**config.mk**
```make
export PLATFORM = ihp-sg13g2
export DESIGN_NAME = jts16_busarb
export DESIGN_NICKNAME = d
export VERILOG_FILES = /design/src/rtl/jts16_busarb.sv
export SDC_FILE = /design/constraint.sdc
export NUM_CORES = 1
export LEC_CHECK = 0
export BUFFER_PORTS_ARGS = -buffer_cell sg13g2_buf_4
export CORE_UTILIZATION = 30
export CTS_CLUSTER_DIAMETER = 100
export CTS_CLUSTER_SIZE = 6
export DETAILED_ROUTE_END_ITERATION = 12
export REMOVE_ABC_BUFFERS = 1
export SYNTH_ARGS = -nofsm -noshare
export SYNTH_HDL_FRONTEND = slang
export SYNTH_SLANG_ARGS = --single-unit
```
**constraint.sdc**
```tcl
create_clock -name clk -period 1.5 [get_ports clk]
set_input_delay 0.225 -clock clk [delete_from_list [all_inputs] [get_ports clk]]
set_output_delay 0.225 -clock clk [all_outputs]
set_load 0.05 [all_outputs]
```
**src/rtl/jts16_busarb.sv**
```systemverilog
// jts16_busarb: lets an external MCU borrow the 68000 bus via BR/BG/BGACK, bursting up to 4 accesses.
// Optional grant timeout is compiled in by defining JTS16_BUSARB_TIMEOUT_EN.
module jts16_busarb (
    input  logic        clk,
    input  logic        rst_n,
    input  logic        cpu_cen,
    output logic        BRn,
    input  logic        BGn,
    output logic        BGACKn,
    input  logic        ASn,
    input  logic        DTACKn,
    input  logic        mcu_req,
    input  logic        mcu_rnw,
    input  logic [23:1] mcu_addr,
    input  logic [15:0] mcu_dout,
    input  logic [1:0]  mcu_dsn,
    output logic [15:0] mcu_din,
    output logic        mcu_ack,
    output logic        ext_asn,
    output logic        ext_rnw,
    output logic [23:1] ext_addr,
    output logic [15:0] ext_dout,
    output logic [1:0]  ext_dsn,
    input  logic [15:0] bus_din,
    output logic        mcu_err
);

    typedef enum logic [2:0] {IDLE, REQ, SYNC, OWN, CYCLE, REL} state_t;

    localparam logic [2:0] BURST_MAX = 3'd4;

    state_t     state_q;
    logic [2:0] burst_q;
    logic [1:0] dsn_q;
    logic       go_own;
    logic       tmo_fire;

    // The CPU cycle in flight ends on the tick where AS and DTACK are both idle.
    assign go_own = mcu_req &&
                    ((state_q == SYNC && ASn && DTACKn) ||
                     (state_q == REL  && burst_q != BURST_MAX));

`ifdef JTS16_BUSARB_TIMEOUT_EN
    logic [7:0] tmo_q;

    assign tmo_fire = mcu_req && (tmo_q == 8'd254) &&
                      (state_q == REQ || (state_q == SYNC && !(ASn && DTACKn)));
`else
    assign tmo_fire = 1'b0;
    assign mcu_err  = 1'b0;
`endif

    always_ff @(posedge clk or negedge rst_n) begin
        if (!rst_n) begin
            state_q  <= IDLE;
            burst_q  <= '0;
            dsn_q    <= 2'b11;
            BRn      <= 1'b1;
            BGACKn   <= 1'b1;
            ext_asn  <= 1'b1;
            ext_dsn  <= 2'b11;
            ext_rnw  <= 1'b1;
            ext_addr <= '0;
            ext_dout <= '0;
            mcu_din  <= 16'hFFFF;
            mcu_ack  <= 1'b0;
`ifdef JTS16_BUSARB_TIMEOUT_EN
            tmo_q    <= '0;
            mcu_err  <= 1'b0;
`endif
        end else begin
            // NOTE: defaulting mcu_ack low every clk (not every cen) keeps the ack exactly one clk wide.
            mcu_ack <= 1'b0;
            if (cpu_cen) begin
                if (go_own) begin
                    ext_rnw  <= mcu_rnw;
                    ext_addr <= mcu_addr;
                    ext_dout <= mcu_dout;
                    dsn_q    <= mcu_dsn;
                end
`ifdef JTS16_BUSARB_TIMEOUT_EN
                tmo_q <= (state_q == REQ || state_q == SYNC) ? tmo_q + 8'd1 : 8'd0;
                if (tmo_fire) mcu_err <= 1'b1;
`endif
                unique case (state_q)
                    IDLE: begin
                        if (mcu_req) begin
                            state_q <= REQ;
                            BRn     <= 1'b0;
                        end
                    end
                    REQ: begin
                        if (!mcu_req || tmo_fire) begin
                            state_q <= IDLE;
                            BRn     <= 1'b1;
                        end else if (!BGn) begin
                            state_q <= SYNC;
                        end
                    end
                    SYNC: begin
                        if (!mcu_req || tmo_fire) begin
                            state_q <= IDLE;
                            BRn     <= 1'b1;
                        end else if (go_own) begin
                            state_q <= OWN;
                            BGACKn  <= 1'b0;
                            BRn     <= 1'b1;
                            burst_q <= '0;
                        end
                    end
                    OWN: begin
                        state_q <= CYCLE;
                        ext_asn <= 1'b0;
                        ext_dsn <= dsn_q;
                    end
                    CYCLE: begin
                        if (!DTACKn) begin
                            if (ext_rnw) mcu_din <= bus_din;
                            mcu_ack <= 1'b1;
                            ext_asn <= 1'b1;
                            ext_dsn <= 2'b11;
                            burst_q <= burst_q + 3'd1;
                            state_q <= REL;
                        end
                    end
                    REL: begin
                        if (go_own) begin
                            state_q <= OWN;
                        end else begin
                            state_q <= IDLE;
                            BGACKn  <= 1'b1;
                            burst_q <= '0;
                        end
                    end
                    default: state_q <= IDLE;
                endcase
            end
        end
    end

endmodule

```
**ihp-sg13g2_excerpts/config.mk**
```make
# Some lines of ihp-sg13g2/config.mk
# The design's config.mk overrides what is set with ?=.
export DONT_USE_CELLS += \
sg13g2_lgcp_1 \
sg13g2_sighold \
sg13g2_slgcp_1 \
sg13g2_dfrbp_2
export IO_PLACER_V ?= Metal2
export IO_PLACER_H ?= Metal3
export CORE_MARGIN ?= 17.5
export PLACE_DENSITY ?= 0.65
export MIN_ROUTING_LAYER    ?= Metal2
export MAX_ROUTING_LAYER    ?= Metal5
```
**ihp-sg13g2_excerpts/tech.lef**
```lef
# Some lines of ihp-sg13g2/lef/sg13g2_tech.lef
LAYER Metal2
  TYPE ROUTING ;
  DIRECTION VERTICAL ;
  PITCH 0.48 ;
  WIDTH 0.20 ;
END Metal2
LAYER Metal3
  TYPE ROUTING ;
  DIRECTION HORIZONTAL ;
  PITCH 0.42 ;
  WIDTH 0.20 ;
END Metal3
LAYER Metal4
  TYPE ROUTING ;
  DIRECTION VERTICAL ;
  PITCH 0.48 ;
  WIDTH 0.20 ;
END Metal4
LAYER Metal5
  TYPE ROUTING ;
  DIRECTION HORIZONTAL ;
  PITCH 0.42 ;
  WIDTH 0.20 ;
END Metal5
# Some lines of ihp-sg13g2/lef/sg13g2_stdcell.lef
SITE CoreSite
  CLASS CORE ;
  SIZE 0.48 BY 3.78 ;
END CoreSite
```
**ihp-sg13g2_excerpts/setRC.tcl**
```tcl
# Some lines of ihp-sg13g2/setRC.tcl
# kohm/um and pF/um, for estimates until the routed wires are extracted.
set_layer_rc -layer Metal2 -resistance 2.53519E-03 -capacitance 1.69121E-04
set_layer_rc -layer Metal3 -resistance 1.54329E-03 -capacitance 1.82832E-04
set_layer_rc -layer Metal4 -resistance 6.31424E-04 -capacitance 1.66454E-04
set_layer_rc -layer Metal5 -resistance 6.84051E-04 -capacitance 8.57431E-05
set_wire_rc -signal -resistance 2.07259E-03 -capacitance 1.73072E-04
set_wire_rc -clock -resistance 2.48603E-03 -capacitance 1.44812E-04
```
**ihp-sg13g2_excerpts/cells.lib**
```liberty
/* An excerpt, not the whole library; the values are those that the flow read. It holds, for a
   selection of cell families, the type with the most total area after synthesis of run 1. Some
   cells of the worst setup path after synthesis of run 1 are included. Some of that path's arcs
   have their delay table, in full. Where several tables fit an arc's edges, the slowest sets its
   delay; tables that set no delay on this path are left out. The other tables are samples, cut to
   their first index points. Everything else is left out. */
/* ihp-sg13g2/lib/sg13g2_stdcell_typ_1p20V_25C.lib */
library (sg13g2_stdcell_typ_1p20V_25C) {
  delay_model : table_lookup;
  capacitive_load_unit (1,pf);
  leakage_power_unit : "1pW";
  time_unit : "1ns";
  voltage_unit : "1V";
  nom_temperature : 25;
  nom_voltage : 1.2;
  operating_conditions (sg13g2_stdcell_typ_1p20V_25C) {
    process : 1;
    temperature : 25;
    voltage : 1.2;
  }
  lu_table_template (TIMING_DELAY_7x7ds1) {
    variable_1 : input_net_transition;
    variable_2 : total_output_net_capacitance;
  }
  power_lut_template (passive_POWER_7x1ds1) {
    variable_1 : input_transition_time;
  }
  cell (sg13g2_buf_16) {
    area : 45.36;
    cell_leakage_power : 1385.39;
    pin (X) {
      direction : "output";
      function : "A";
    }
    pin (A) {
      direction : "input";
      capacitance : 0.0170499;
      rise_capacitance : 0.0173358;
      fall_capacitance : 0.016764;
    }
  }
  cell (sg13g2_dfrbpq_1) {
    area : 48.9888;
    cell_leakage_power : 510.516;
    pin (Q) {
      direction : "output";
      function : "IQ";
    }
    pin (CLK) {
      direction : "input";
      capacitance : 0.00276968;
      rise_capacitance : 0.00296935;
      fall_capacitance : 0.00253673;
      internal_power () {
        rise_power (passive_POWER_7x1ds1) {
          index_1 ("0.0186, 0.0966");
          values ( \
            "0.0110468, 0.0106605" \
          );
        }
      }
    }
    pin (D) {
      direction : "input";
      capacitance : 0.00141962;
      rise_capacitance : 0.00140953;
      fall_capacitance : 0.00142972;
    }
    pin (RESET_B) {
      direction : "input";
      capacitance : 0.00508666;
      rise_capacitance : 0.00509659;
      fall_capacitance : 0.00507838;
    }
    ff (IQ,IQN) {
      clear : "RESET_B'";
      clocked_on : "CLK";
      next_state : "D";
    }
  }
  cell (sg13g2_mux2_1) {
    area : 18.144;
    cell_leakage_power : 246.339;
    pin (X) {
      direction : "output";
      function : "(!S*A0)+(S*A1)";
      timing () {
        related_pin : "S";
        timing_sense : negative_unate;
        timing_type : combinational;
        when : "(A0 * !A1)";
        cell_fall (TIMING_DELAY_7x7ds1) {
          index_1 ("0.0186, 0.0966, 0.174, 0.3294, 0.6408, 1.263, 2.5074");
          index_2 ("0.001, 0.0234, 0.039, 0.0648, 0.108, 0.18, 0.3");
          values ( \
            "0.138607, 0.204684, 0.240811, 0.299048, 0.395457, 0.555442, 0.821987", \
            "0.171992, 0.237997, 0.274246, 0.332492, 0.428918, 0.58914, 0.855724", \
            "0.193266, 0.259153, 0.295551, 0.353757, 0.450214, 0.610351, 0.876965", \
            "0.223782, 0.289763, 0.326061, 0.384371, 0.480781, 0.640974, 0.90745", \
            "0.268417, 0.334422, 0.370815, 0.429111, 0.525507, 0.685743, 0.952196", \
            "0.330238, 0.396961, 0.433315, 0.491585, 0.588106, 0.748273, 1.01484", \
            "0.412935, 0.481315, 0.517845, 0.576458, 0.672935, 0.833431, 1.0999" \
          );
        }
      }
    }
    pin (A0) {
      direction : "input";
      capacitance : 0.00278055;
      rise_capacitance : 0.00282301;
      fall_capacitance : 0.00273808;
    }
    pin (A1) {
      direction : "input";
      capacitance : 0.00288461;
      rise_capacitance : 0.0029269;
      fall_capacitance : 0.00284232;
    }
    pin (S) {
      direction : "input";
      capacitance : 0.00505031;
      rise_capacitance : 0.00509659;
      fall_capacitance : 0.00500403;
    }
  }
  cell (sg13g2_o21ai_1) {
    area : 9.072;
    cell_leakage_power : 126.64;
    pin (Y) {
      direction : "output";
      function : "!((A1+A2)*B1)";
      timing () {
        related_pin : "A2";
        timing_sense : negative_unate;
        timing_type : combinational;
        cell_rise (TIMING_DELAY_7x7ds1) {
          index_1 ("0.0186, 0.0966, 0.174, 0.3294, 0.6408, 1.263, 2.5074");
          index_2 ("0.001, 0.0234, 0.039, 0.0648, 0.108, 0.18, 0.3");
          values ( \
            "0.0584838, 0.216364, 0.323736, 0.501108, 0.797254, 1.29094, 2.11355", \
            "0.0878974, 0.251992, 0.359716, 0.537206, 0.834034, 1.32767, 2.1505", \
            "0.108542, 0.286795, 0.394957, 0.572486, 0.869307, 1.3633, 2.186", \
            "0.138326, 0.351492, 0.466028, 0.646014, 0.942668, 1.43697, 2.25916", \
            "0.182284, 0.454787, 0.590403, 0.787454, 1.09313, 1.58775, 2.4096", \
            "0.246029, 0.602823, 0.773941, 1.01491, 1.36082, 1.8818, 2.7062", \
            "0.341258, 0.812032, 1.03885, 1.34698, 1.78162, 2.39048, 3.28783" \
          );
        }
      }
    }
    pin (A1) {
      direction : "input";
      capacitance : 0.00337155;
      rise_capacitance : 0.00346418;
      fall_capacitance : 0.00327892;
    }
    pin (A2) {
      direction : "input";
      capacitance : 0.0033406;
      rise_capacitance : 0.00352754;
      fall_capacitance : 0.00315366;
    }
    pin (B1) {
      direction : "input";
      capacitance : 0.00320963;
      rise_capacitance : 0.00329962;
      fall_capacitance : 0.00311964;
    }
  }
  cell (sg13g2_or3_2) {
    area : 14.5152;
    pin (X) {
      direction : "output";
      function : "(A+B+C)";
      timing () {
        related_pin : "A";
        timing_sense : positive_unate;
        timing_type : combinational;
        cell_fall (TIMING_DELAY_7x7ds1) {
          index_1 ("0.0186, 0.0966, 0.174, 0.3294, 0.6408, 1.263, 2.5074");
          index_2 ("0.001, 0.0468, 0.078, 0.1296, 0.216, 0.36, 0.6");
          values ( \
            "0.167108, 0.257825, 0.298744, 0.360392, 0.458509, 0.61879, 0.885058", \
            "0.194383, 0.285691, 0.326609, 0.388146, 0.486433, 0.646721, 0.913006", \
            "0.214708, 0.30635, 0.347315, 0.409111, 0.50716, 0.66766, 0.933847", \
            "0.246853, 0.341083, 0.382763, 0.444765, 0.543171, 0.703945, 0.970135", \
            "0.293799, 0.39359, 0.436431, 0.499979, 0.59889, 0.759846, 1.02628", \
            "0.355296, 0.466998, 0.511612, 0.577817, 0.676934, 0.837591, 1.10472", \
            "0.433351, 0.563854, 0.615027, 0.684058, 0.786925, 0.950371, 1.21711" \
          );
        }
      }
    }
    pin (A) {
      direction : "input";
      capacitance : 0.00258569;
      rise_capacitance : 0.00259398;
      fall_capacitance : 0.00257739;
    }
    pin (B) {
      direction : "input";
      capacitance : 0.00252154;
      rise_capacitance : 0.00255633;
      fall_capacitance : 0.00248675;
    }
    pin (C) {
      direction : "input";
      capacitance : 0.00239671;
      rise_capacitance : 0.002495;
      fall_capacitance : 0.00229842;
    }
  }
}
```
# The excerpt's cells in the synthesized netlist of run 1
[synth_cells_by_type]
columns = ["cell", "count", "total_area_um2"]
rows = [
  ["dfrbpq_1", 70, 3429.2],
  ["mux2_1", 42, 762.0],
  ["o21ai_1", 28, 254.0],
  ["buf_16", 5, 226.8],
  ["or3_2", 1, 14.5],
  ["other types (30)", 109, 987.0],
  ["all cells", 255, 5673.6],
]

# Cell delays on the worst setup path before layout of run 1
# OpenSTA, ideal clock, no wires.
[synth_path_start]
path_type = "register to register"
launch_clk_at_ns = 0.0000
[synth_arcs]
columns = ["cell", "arc", "edges", "input_transition_ns", "fanout", "load_cap_pF", "cell_delay_ns"]
rows = [
  ["dfrbpq_1", "CLK -> Q", "rise -> fall", 0.0000, 7, 0.0204, 0.1928],
  ["or3_2", "A -> X", "fall -> fall", 0.0701, 4, 0.0115, 0.2060],
  ["and2_1", "A -> X", "fall -> fall", 0.0542, 2, 0.0054, 0.0827],
  ["o21ai_1", "A2 -> Y", "fall -> rise", 0.0285, 1, 0.0087, 0.1168],
  ["buf_8", "A -> X", "rise -> rise", 0.1221, 6, 0.0795, 0.1333],
  ["buf_16", "A -> X", "rise -> rise", 0.0558, 10, 0.0510, 0.0839],
  ["mux2_1", "S -> X", "rise -> fall", 0.0282, 1, 0.0014, 0.1440],
]
[synth_path_end]
t_arrival_ns = 0.9594
t_required_ns = 1.3766
setup_slack_ns = 0.4171

==> results of run 1 <==
path summary, 6_finish.rpt:
path	startpoint	endpoint	slack, ns	cells past startpoint
max reg2reg	burst_q[0]	ext_addr[4]	0.17	6
min in group asynchronous	rst_n	ext_addr[18]	0.10	1
min reg2reg	dsn_q[1]	ext_dsn[1]	0.28	2
max	burst_q[0]	ext_addr[4]	0.17	6
max in group asynchronous	rst_n	mcu_din[12]	0.96	3
min	bus_din[11]	mcu_din[11]	0.04	2
cell families (layout without fill, tap and decap cells):
| group | after synthesis | in the layout | synth area share (%) |
|---|---|---|---|
| flip-flops | 70 | 70 | 60.4 |
| XOR/XNOR | 1 | 1 | 0.256 |
| AND/OR/NAND/NOR | 57 | 57 | 8.95 |
| other | 1 | 1 | 0.128 |
| multiplexers | 44 | 44 | 14.1 |
| AO/OA/AOI/OAI | 36 | 36 | 6.14 |
| buffers and inverters | 46 | 220 | 9.95 |
cell type report:
| class | count | area (µm²) |
|---|---|---|
| multi-input cells | 138 | 1670 |
| tie cells | 1 | 7.26 |
| fillers | 1138 | 10800 |
| flip-flops and latches | 70 | 3430 |
| repair buffers | 161 | 2110 |
| clock inverters | 10 | 54.4 |
| clock buffers | 17 | 392 |
| inverters | 32 | 183 |
power groups by stage:
stage / logic [µW] / registers (µW) / clock network [µW]
final: 2260 / 3590 / 1340
after global routing: 2390 / 3640 / 1450
after CTS: 2290 / 3590 / 1370
after detailed placement: 2280 / 3620 / 0
after global placement: 2260 / 3610 / 0
after floorplan: 914 / 4040 / 0
worst register-to-register path: stages (launching register included):
cell,delay [ns]
dfrbpq_1,0.22
or3_2,0.22
and2_1,0.09
o21ai_1,0.20
buf_8,0.14
buf_2,0.15
mux2_1,0.19
sequential cells by signal (all words and copies together), names as in the netlist:
name	flops
ext_rnw	1
burst_q	3
state_q	3
mcu_ack	1
BGACKn	1
ext_asn	1
ext_addr	23
ext_dout	16
BRn	1
dsn_q	2
mcu_din	16
ext_dsn	2
layer usage:
| metal | share of wire, % | vias to the layer above |
|---|---|---|
| Metal5 | 0 | - |
| Metal2 | 57 | 983 |
| Metal4 | 0.32 | 0 |
| Metal3 | 42 | 8 |
| Metal1 | - | 1244 |
what timing repair did:
| item | CTS | global route |
|---|---|---|
| setup endpoints to repair | 0 | 2 |
| hold buffers | 0 | 0 |
| gates resized for setup | 0 | 2 |
| setup buffers | 0 | 0 |
metrics by stage:
stage / setup TNS, ns / utilization (%) / cell area (µm²) / setup WS, ns / hold WS (ns)
floorplan: -45.14 / - / 5290 / -1.12 / 0.262
global placement: 0 / 39.7 / 7400 / 0.154 / 0.273
detailed placement: 0 / 39.7 / 7400 / 0.0856 / 0.279
CTS: 0 / 42.1 / 7840 / 0.0795 / 0.0278
global route: 0 / 42.2 / 7850 / 0.0759 / 0.00883
finish: 0 / 42.2 / 7850 / 0.169 / 0.0436
cell usage after synthesis (all sizes together), types with 2 or more instances:
cell type / number / area share, %
dfrbpq: 70 / 60
o21ai: 28 / 4.5
a21oi: 2 / 0.32
a21o: 2 / 0.45
nor2b: 3 / 0.54
a22oi: 2 / 0.38
buf: 14 / 6.7
nand2: 29 / 3.9
and2: 3 / 0.48
nor3: 2 / 0.45
nand2b: 6 / 1.1
inv: 32 / 3.2
nand4: 4 / 0.77
mux2: 44 / 14
nor2: 5 / 0.70
a221oi: 2 / 0.51
==> impl_metrics.ini, run 1 <==
[routing]
wl_per_cell_um = 26.4
via_count = 2235
route.detailed.drc = 0
drtPass1Iterations = 4
viasPerCell = 5.21
final_antenna_net_count = 0
metal3_length_um = 4780
route.metal4.wl_um = 36
postRouteWirelength_um = 11300
first_iter_violations = 53
wl_metal2_um = 6490

[synth]
post_synth_num_cell_types = 35
seq_area_frac_synth_pct = 60.4
syn_area_per_cell_um2 = 22.2
ys_ff_latch = 70
synthFlopType = dfrbpq_1
ys_warn_count = 1
syn_inst = 255
netlist_area_um2 = 5670

[sta]
period_share_pct = 88.7
fin_crit_ns = 1.33
drv_fanout = 1
setup_viol = 0
slew_headroom_pct = 90.6
slew_violations = 0
skew_ns = 0.00334
hold_viol = 0
worst_slew_pin_slew_ns = 0.235
max_freq_mhz = 751
grt_setup_unrepaired = false

[critical_path]
critPathMaxStageDelay_ns = 0.22
worstPathCellList = or3_2, and2_1, o21ai_1, buf_8, buf_2, mux2_1
end_kind = flip-flop
slowest_stage = dfrbpq_1
crit_fanout = 8
worstPathArrival_ns = 1.54
crit_path_start_kind = flip-flop
crit_type = reg2reg
cp.required_ns = 1.71
critPathTopFamily = simple AND/OR/NAND/NOR gates
cp_num_buf_inv = 2

[clock_tree]
clkTransAtPathRegs_ns = 0.03
clk_latency_ns = 0.33
htreeDepth = 4
clk_path_buf_depth = 2
cts_sinks = 70
cts-root-buf = buf_4
cts_tree = built
cts_made_buffers = 17

[grt]
grt_max_degree = 17
grt-ovfl-total = 0
grt_pass1_vias = 2518
grt_pass1_wl_um = 16900
antenna_found_initial = 0
grt_usage_pct = 5.22
grt_util_metal2_pct = 13.3
grtUsagemetal4_pct = 0
busiest_layer = Metal2
grt_use_metal3_pct = 8.12

[pwr]
internal-power_uw = 5100
seqPwrFrac_pct = 49.9
netSwitchingPower_uw = 2080
power_leakage_uw = 0.730
p_total_uw = 7190
clock_power_share_pct = 18.7
sw_frac_of_total_pct = 29.0
peakVddDrop_mv = 9.16
power.density_nw_per_um2 = 916
combinationalPowerShare_pct = 31.4

[layout]
fin_nets = 486
final_cell_mix = 127 x buf_4, 70 x dfrbpq_1, 42 x mux2_1
num_antenna_cells = 0
layout_commonest_cell = buf_4
stdcell_count = 429
drive_gt1_share_pct = 38.0
synthToLayoutAreaGrowth_pct = 38.3

[worst_hold_path]
hold_class = in2reg

[floorplan]
ioPinCount = 128
rows = 36
die_h_um = 173
num_tap_cells = 0
initial_utilization_pct = 30.5
die_width_um = 173
die-area_um2 = 29800
core_region_area_um2 = 18600

[placed_design]
place_inst = 402
io_buffers = 126
dp_hpwl_um = 9380
gp_congestion = 0.494

[outcome]
status = finished, violations left
violations = fanout limit

[job]
drv_cap = 0
Power figures use the tool's default switching activity.
==> inputs of run 2 (changes only) <==
HOLD_SLACK_MARGIN = 0.15   (was not set)
clock period = 1.3 ns   (was 1.5 ns; I/O delays follow)
==> impl_metrics.ini, run 2 (synthesized netlist as in run 1, its figures left out) <==
[sta]
worst_slew_pin_slew_ns = 0.241
hold_viol = 0
skew_ns = 0.00449
slew_headroom_pct = 90.4
setup_viol = 0
fin_crit_ns = 1.21
drv_fanout = 1
period_share_pct = 93.4
grt_setup_unrepaired = false
max_freq_mhz = 823
slew_violations = 0

[critical_path]
worstPathCellList = dlygate4sd3_1, buf_4, nand2_2, nor2_2, and2_1, o21ai_1, buf_8, buf_2, mux2_1
end_kind = flip-flop
worstPathArrival_ns = 1.43
crit_type = in2reg
crit_fanout = 8
critPathMaxStageDelay_ns = 0.36
slowest_stage = dlygate4sd3_1
crit_path_start_kind = primary input
cp.required_ns = 1.52

[layout]
fin_nets = 544
reg_top3 = ext_addr (23), ext_dout (16), mcu_din (16)
final_cell_mix = 130 x buf_4, 69 x dfrbpq_1, 60 x dlygate4sd3_1
layout_commonest_cell = buf_4
largest_reg_flops = 23
num_antenna_cells = 0
synthToLayoutAreaGrowth_pct = 55.9
drive_gt1_share_pct = 35.1
fin_area_um2 = 8840
regMostFlops = ext_addr
stdcell_count = 487

[clock_tree]
cts_setup_buffers = 0
cts_made_buffers = 17
clkTransAtPathRegs_ns = 0.03
cts_sinks = 70
cts-root-buf = buf_4
clk_path_buf_depth = 2
clk_latency_ns = 0.33
cts_tree = built
htreeDepth = 4

[routing]
metal3_length_um = 5190
route.detailed.drc = 0
first_iter_violations = 51
wl_per_cell_um = 26.1
viasPerCell = 5.15
route.metal4.wl_um = 81
wl_metal2_um = 7430
drtPass1Iterations = 4
via_count = 2510
final_antenna_net_count = 0
postRouteWirelength_um = 12700

[outcome]
violations = fanout limit
status = finished, violations left

[pwr]
power_leakage_uw = 0.696
peakVddDrop_mv = 23.0
power.density_nw_per_um2 = 956

[grt]
grt-ovfl-total = 0
grt_pass1_wl_um = 19500
grt_usage_pct = 5.95
grt_pass1_vias = 2864
grt_max_degree = 17
antenna_found_initial = 0

[floorplan]
core_region_area_um2 = 18600
rows = 36
ioPinCount = 128
die-area_um2 = 29800
initial_utilization_pct = 30.5
num_tap_cells = 0
die_width_um = 173
die_h_um = 173

[worst_hold_path]
hold_class = in2reg

[placed_design]
gp_congestion = 0.499
place_inst = 400
place_area_um2 = 7410
io_buffers = 126
dp_hpwl_um = 9380

[job]
drv_cap = 0
-- run 2: changes by cell type in the layout (fill, tap and decap cells not counted), sizes merged --
cell         before  now
buf             178  176
dlygate4sd3       0   60
-- run 2: per-layer routing --
layer	GRT usage, %	up-vias	part of all wire, %
Metal5	0	-	0
Metal4	0	0	0.64
Metal3	8.93	18	41
Metal2	15.6	1133	59
Metal1	-	1359	-
-- run 2: cell type report --
cell class,instances,area [µm²]
Multi-Input combinational cell,138,1670
Clock inverter,10,54.4
Inverter,32,183
Tie cell,1,7.26
Sequential cell,70,3430
Fill cell,1047,9770
Timing Repair Buffer,219,3100
Clock buffer,17,392
-- run 2: stage by stage --
step | power, µW | utilization [%] | TNS (ns) | hold slack (ns) | setup slack (ns)
3_5_place_dp | 6820 | 39.8 | -0.0177 | 0.276 | -0.00652
4_1_cts | 8520 | 47.5 | 0 | 0.165 | 0.0345
3_3_place_gp | 6790 | 39.8 | 0 | 0.273 | 0.0428
5_1_grt | 8830 | 47.5 | 0 | 0.171 | 0.00796
2_1_floorplan | 5720 | - | -54.24 | 0.262 | -1.32
6_report | 8450 | 47.5 | 0 | 0.187 | 0.0856
-- run 2: worst max-delay path, delay by kind of cell --
kind	cells	cell delay (ns)
AOI/OAI and AO/OA	1	0.13
buffers and inverters	4	0.73
muxes	1	0.19
and+or+nand+nor	3	0.19
-- run 2: power by group --
group | internal [µW] | total, µW | switching [µW]
logic | 1170 | 2760 | 1590
registers | 3880 | 4140 | 260
clock network | 950 | 1550 | 602
total | 6000 | 8450 | 2450
-- run 2: worst paths after layout --
| kind | startpoint | end | slack, ns | cells past startpoint |
|---|---|---|---|---|
| max reg2reg | burst_q[1] | ext_dout[3] | 0.09 | 6 |
| max | mcu_req | ext_dout[3] | 0.09 | 9 |
| min reg2reg | dsn_q[1] | ext_dsn[1] | 0.29 | 2 |
| max in group asynchronous | rst_n | mcu_din[0] | 0.50 | 4 |
| min | BGn | state_q[1] | 0.19 | 5 |
| min in group asynchronous | rst_n | ext_addr[16] | 0.44 | 2 |
-- run 2: repair_timing --
item,in CTS,in global routing
gates resized for setup,1,2
pin swaps,0,0
hold buffers,60,0
hold endpoints to repair,63,0
setup endpoints to repair,6,36
==> inputs of run 3 (changes only) <==
CORE_ASPECT_RATIO = 0.6   (was not set)
==> impl_metrics.ini, run 3 (synthesized netlist as in run 1, its figures left out) <==
[critical_path]
crit_path_start_kind = flip-flop
crit_fanout = 8
worstPathArrival_ns = 1.40
cp.required_ns = 1.47
crit_type = reg2reg
r2r.worst_path.cells = 8
end_kind = flip-flop
r2r_start = burst_q[2]
crit_start = burst_q[2]

[placed_design]
dp_hpwl_um = 10400
io_buffers = 126
preCtsSetupSlack_ns = 0.0156
gp_congestion = 0.597

[sta]
period_share_pct = 94.1
grt_setup_unrepaired = false
drv_fanout = 1
slew_violations = 0
hold_viol = 0
worst_slew_pin_slew_ns = 0.232
skew_ns = 0.00672
worst_slack_ns = 0.0765
fin_crit_ns = 1.22
setup_viol = 0
max_freq_mhz = 817
slew_headroom_pct = 90.7
tns_ns = 0

[layout]
synthToLayoutAreaGrowth_pct = 63.0
largest_reg_flops = 23
reg_top3 = ext_addr (23), ext_dout (16), mcu_din (16)
drive_gt1_share_pct = 34.4
layout_commonest_cell = buf_4
num_antenna_cells = 0
fill_cells = 955
final_core_util_pct = 51.2
regMostFlops = ext_addr
fin_nets = 548
final_cell_mix = 127 x buf_4, 69 x dfrbpq_1, 60 x dlygate4sd3_1

[routing]
wl_per_cell_um = 27.7
postRouteWirelength_um = 13600
first_iter_violations = 101
via_count = 2526
route.detailed.drc = 0
final_antenna_net_count = 0
viasPerCell = 5.14
drtPass1Iterations = 4

[pwr]
power.density_nw_per_um2 = 1040
p_total_uw = 9580
peakVddDrop_mv = 17.0
power_leakage_uw = 0.656

[grt]
grt_pass1_wl_um = 20600
grt_pass1_vias = 2968
grt_max_degree = 17
grt-ovfl-total = 0
antenna_found_initial = 0
grt_usage_pct = 6.28

[clock_tree]
clk_latency_ns = 0.29
cts_made_buffers = 17
clkTransAtPathRegs_ns = 0.03
cts_tree = built
cts_sinks = 70
htreeDepth = 4
cts-root-buf = buf_8
clk_path_buf_depth = 2

[outcome]
status = finished, violations left
violations = fanout limit

[worst_hold_path]
hold_depth = 4
hold_class = in2reg
hold_start = mcu_req

[job]
drv_cap = 0

[floorplan]
die_h_um = 142
initial_utilization_pct = 31.4
rows = 27
ioPinCount = 128
num_tap_cells = 0
die_width_um = 213
die-area_um2 = 30100
core_region_area_um2 = 18100
[run 3: stage by stage]
stage / cell area (µm²) / std cells / hold slack [ns]
floorplan: 5290 / 241 / 0.262
global placement: 7410 / 398 / 0.273
detailed placement: 7410 / 398 / 0.278
CTS: 9190 / 485 / 0.163
global route: 9250 / 491 / 0.168
finish: 9250 / 491 / 0.175
[run 3: repair_timing]
action | CTS | global route
hold endpoints to repair | 61 | 0
setup endpoints to repair | 3 | 29
pin swaps | 0 | 3
setup buffers | 0 | 6
gates resized for setup | 1 | 3
hold buffers | 60 | 0
[run 3: power breakdown]
part | total [µW] | switching, µW | internal (µW)
Combinational | 2810 | 1630 | 1180
Sequential | 4170 | 279 | 3890
Clock | 2610 | 747 | 1860
Total | 9580 | 2650 | 6930
[run 3: worst paths after layout]
| path | end | slack, ns |
|---|---|---|
| worst max-delay path | ext_addr[1] | 0.08 |
| worst min-delay path | BRn | 0.18 |
| worst max register to register | ext_addr[1] | 0.08 |
| worst min register to register | ext_dsn[1] | 0.28 |
| max in group asynchronous | ext_addr[1] | 0.44 |
| min in group asynchronous | ext_dout[13] | 0.49 |
[run 3: critical path, stage by stage, from the launching register on]
cell and delay (ns):
dfrbpq_1 0.18, inv_2 0.04, or3_2 0.20, and2_1 0.09
o21ai_1 0.14, buf_8 0.12, buf_8 0.09, buf_8 0.09
mux2_1 0.16
[run 3: per-layer routing]
metal / track usage [%] / vias up / routed length, µm
Metal5: 0 / - / 0
Metal4: 0 / 0 / 24
Metal3: 12.3 / 8 / 7460
Metal2: 12.8 / 1150 / 6110
Metal1: - / 1368 / -
[run 3: cell type report]
| type | instances | area [µm²] | share of cell area, % |
|---|---|---|---|
| tie cells | 1 | 7.26 | 0.0785 |
| clock buffers | 17 | 749 | 8.10 |
| repair buffers | 223 | 3140 | 34.0 |
| flip-flops and latches | 70 | 3430 | 37.1 |
| clock inverters | 10 | 54.4 | 0.589 |
| multi-input cells | 138 | 1680 | 18.1 |
| inverters | 32 | 183 | 1.98 |
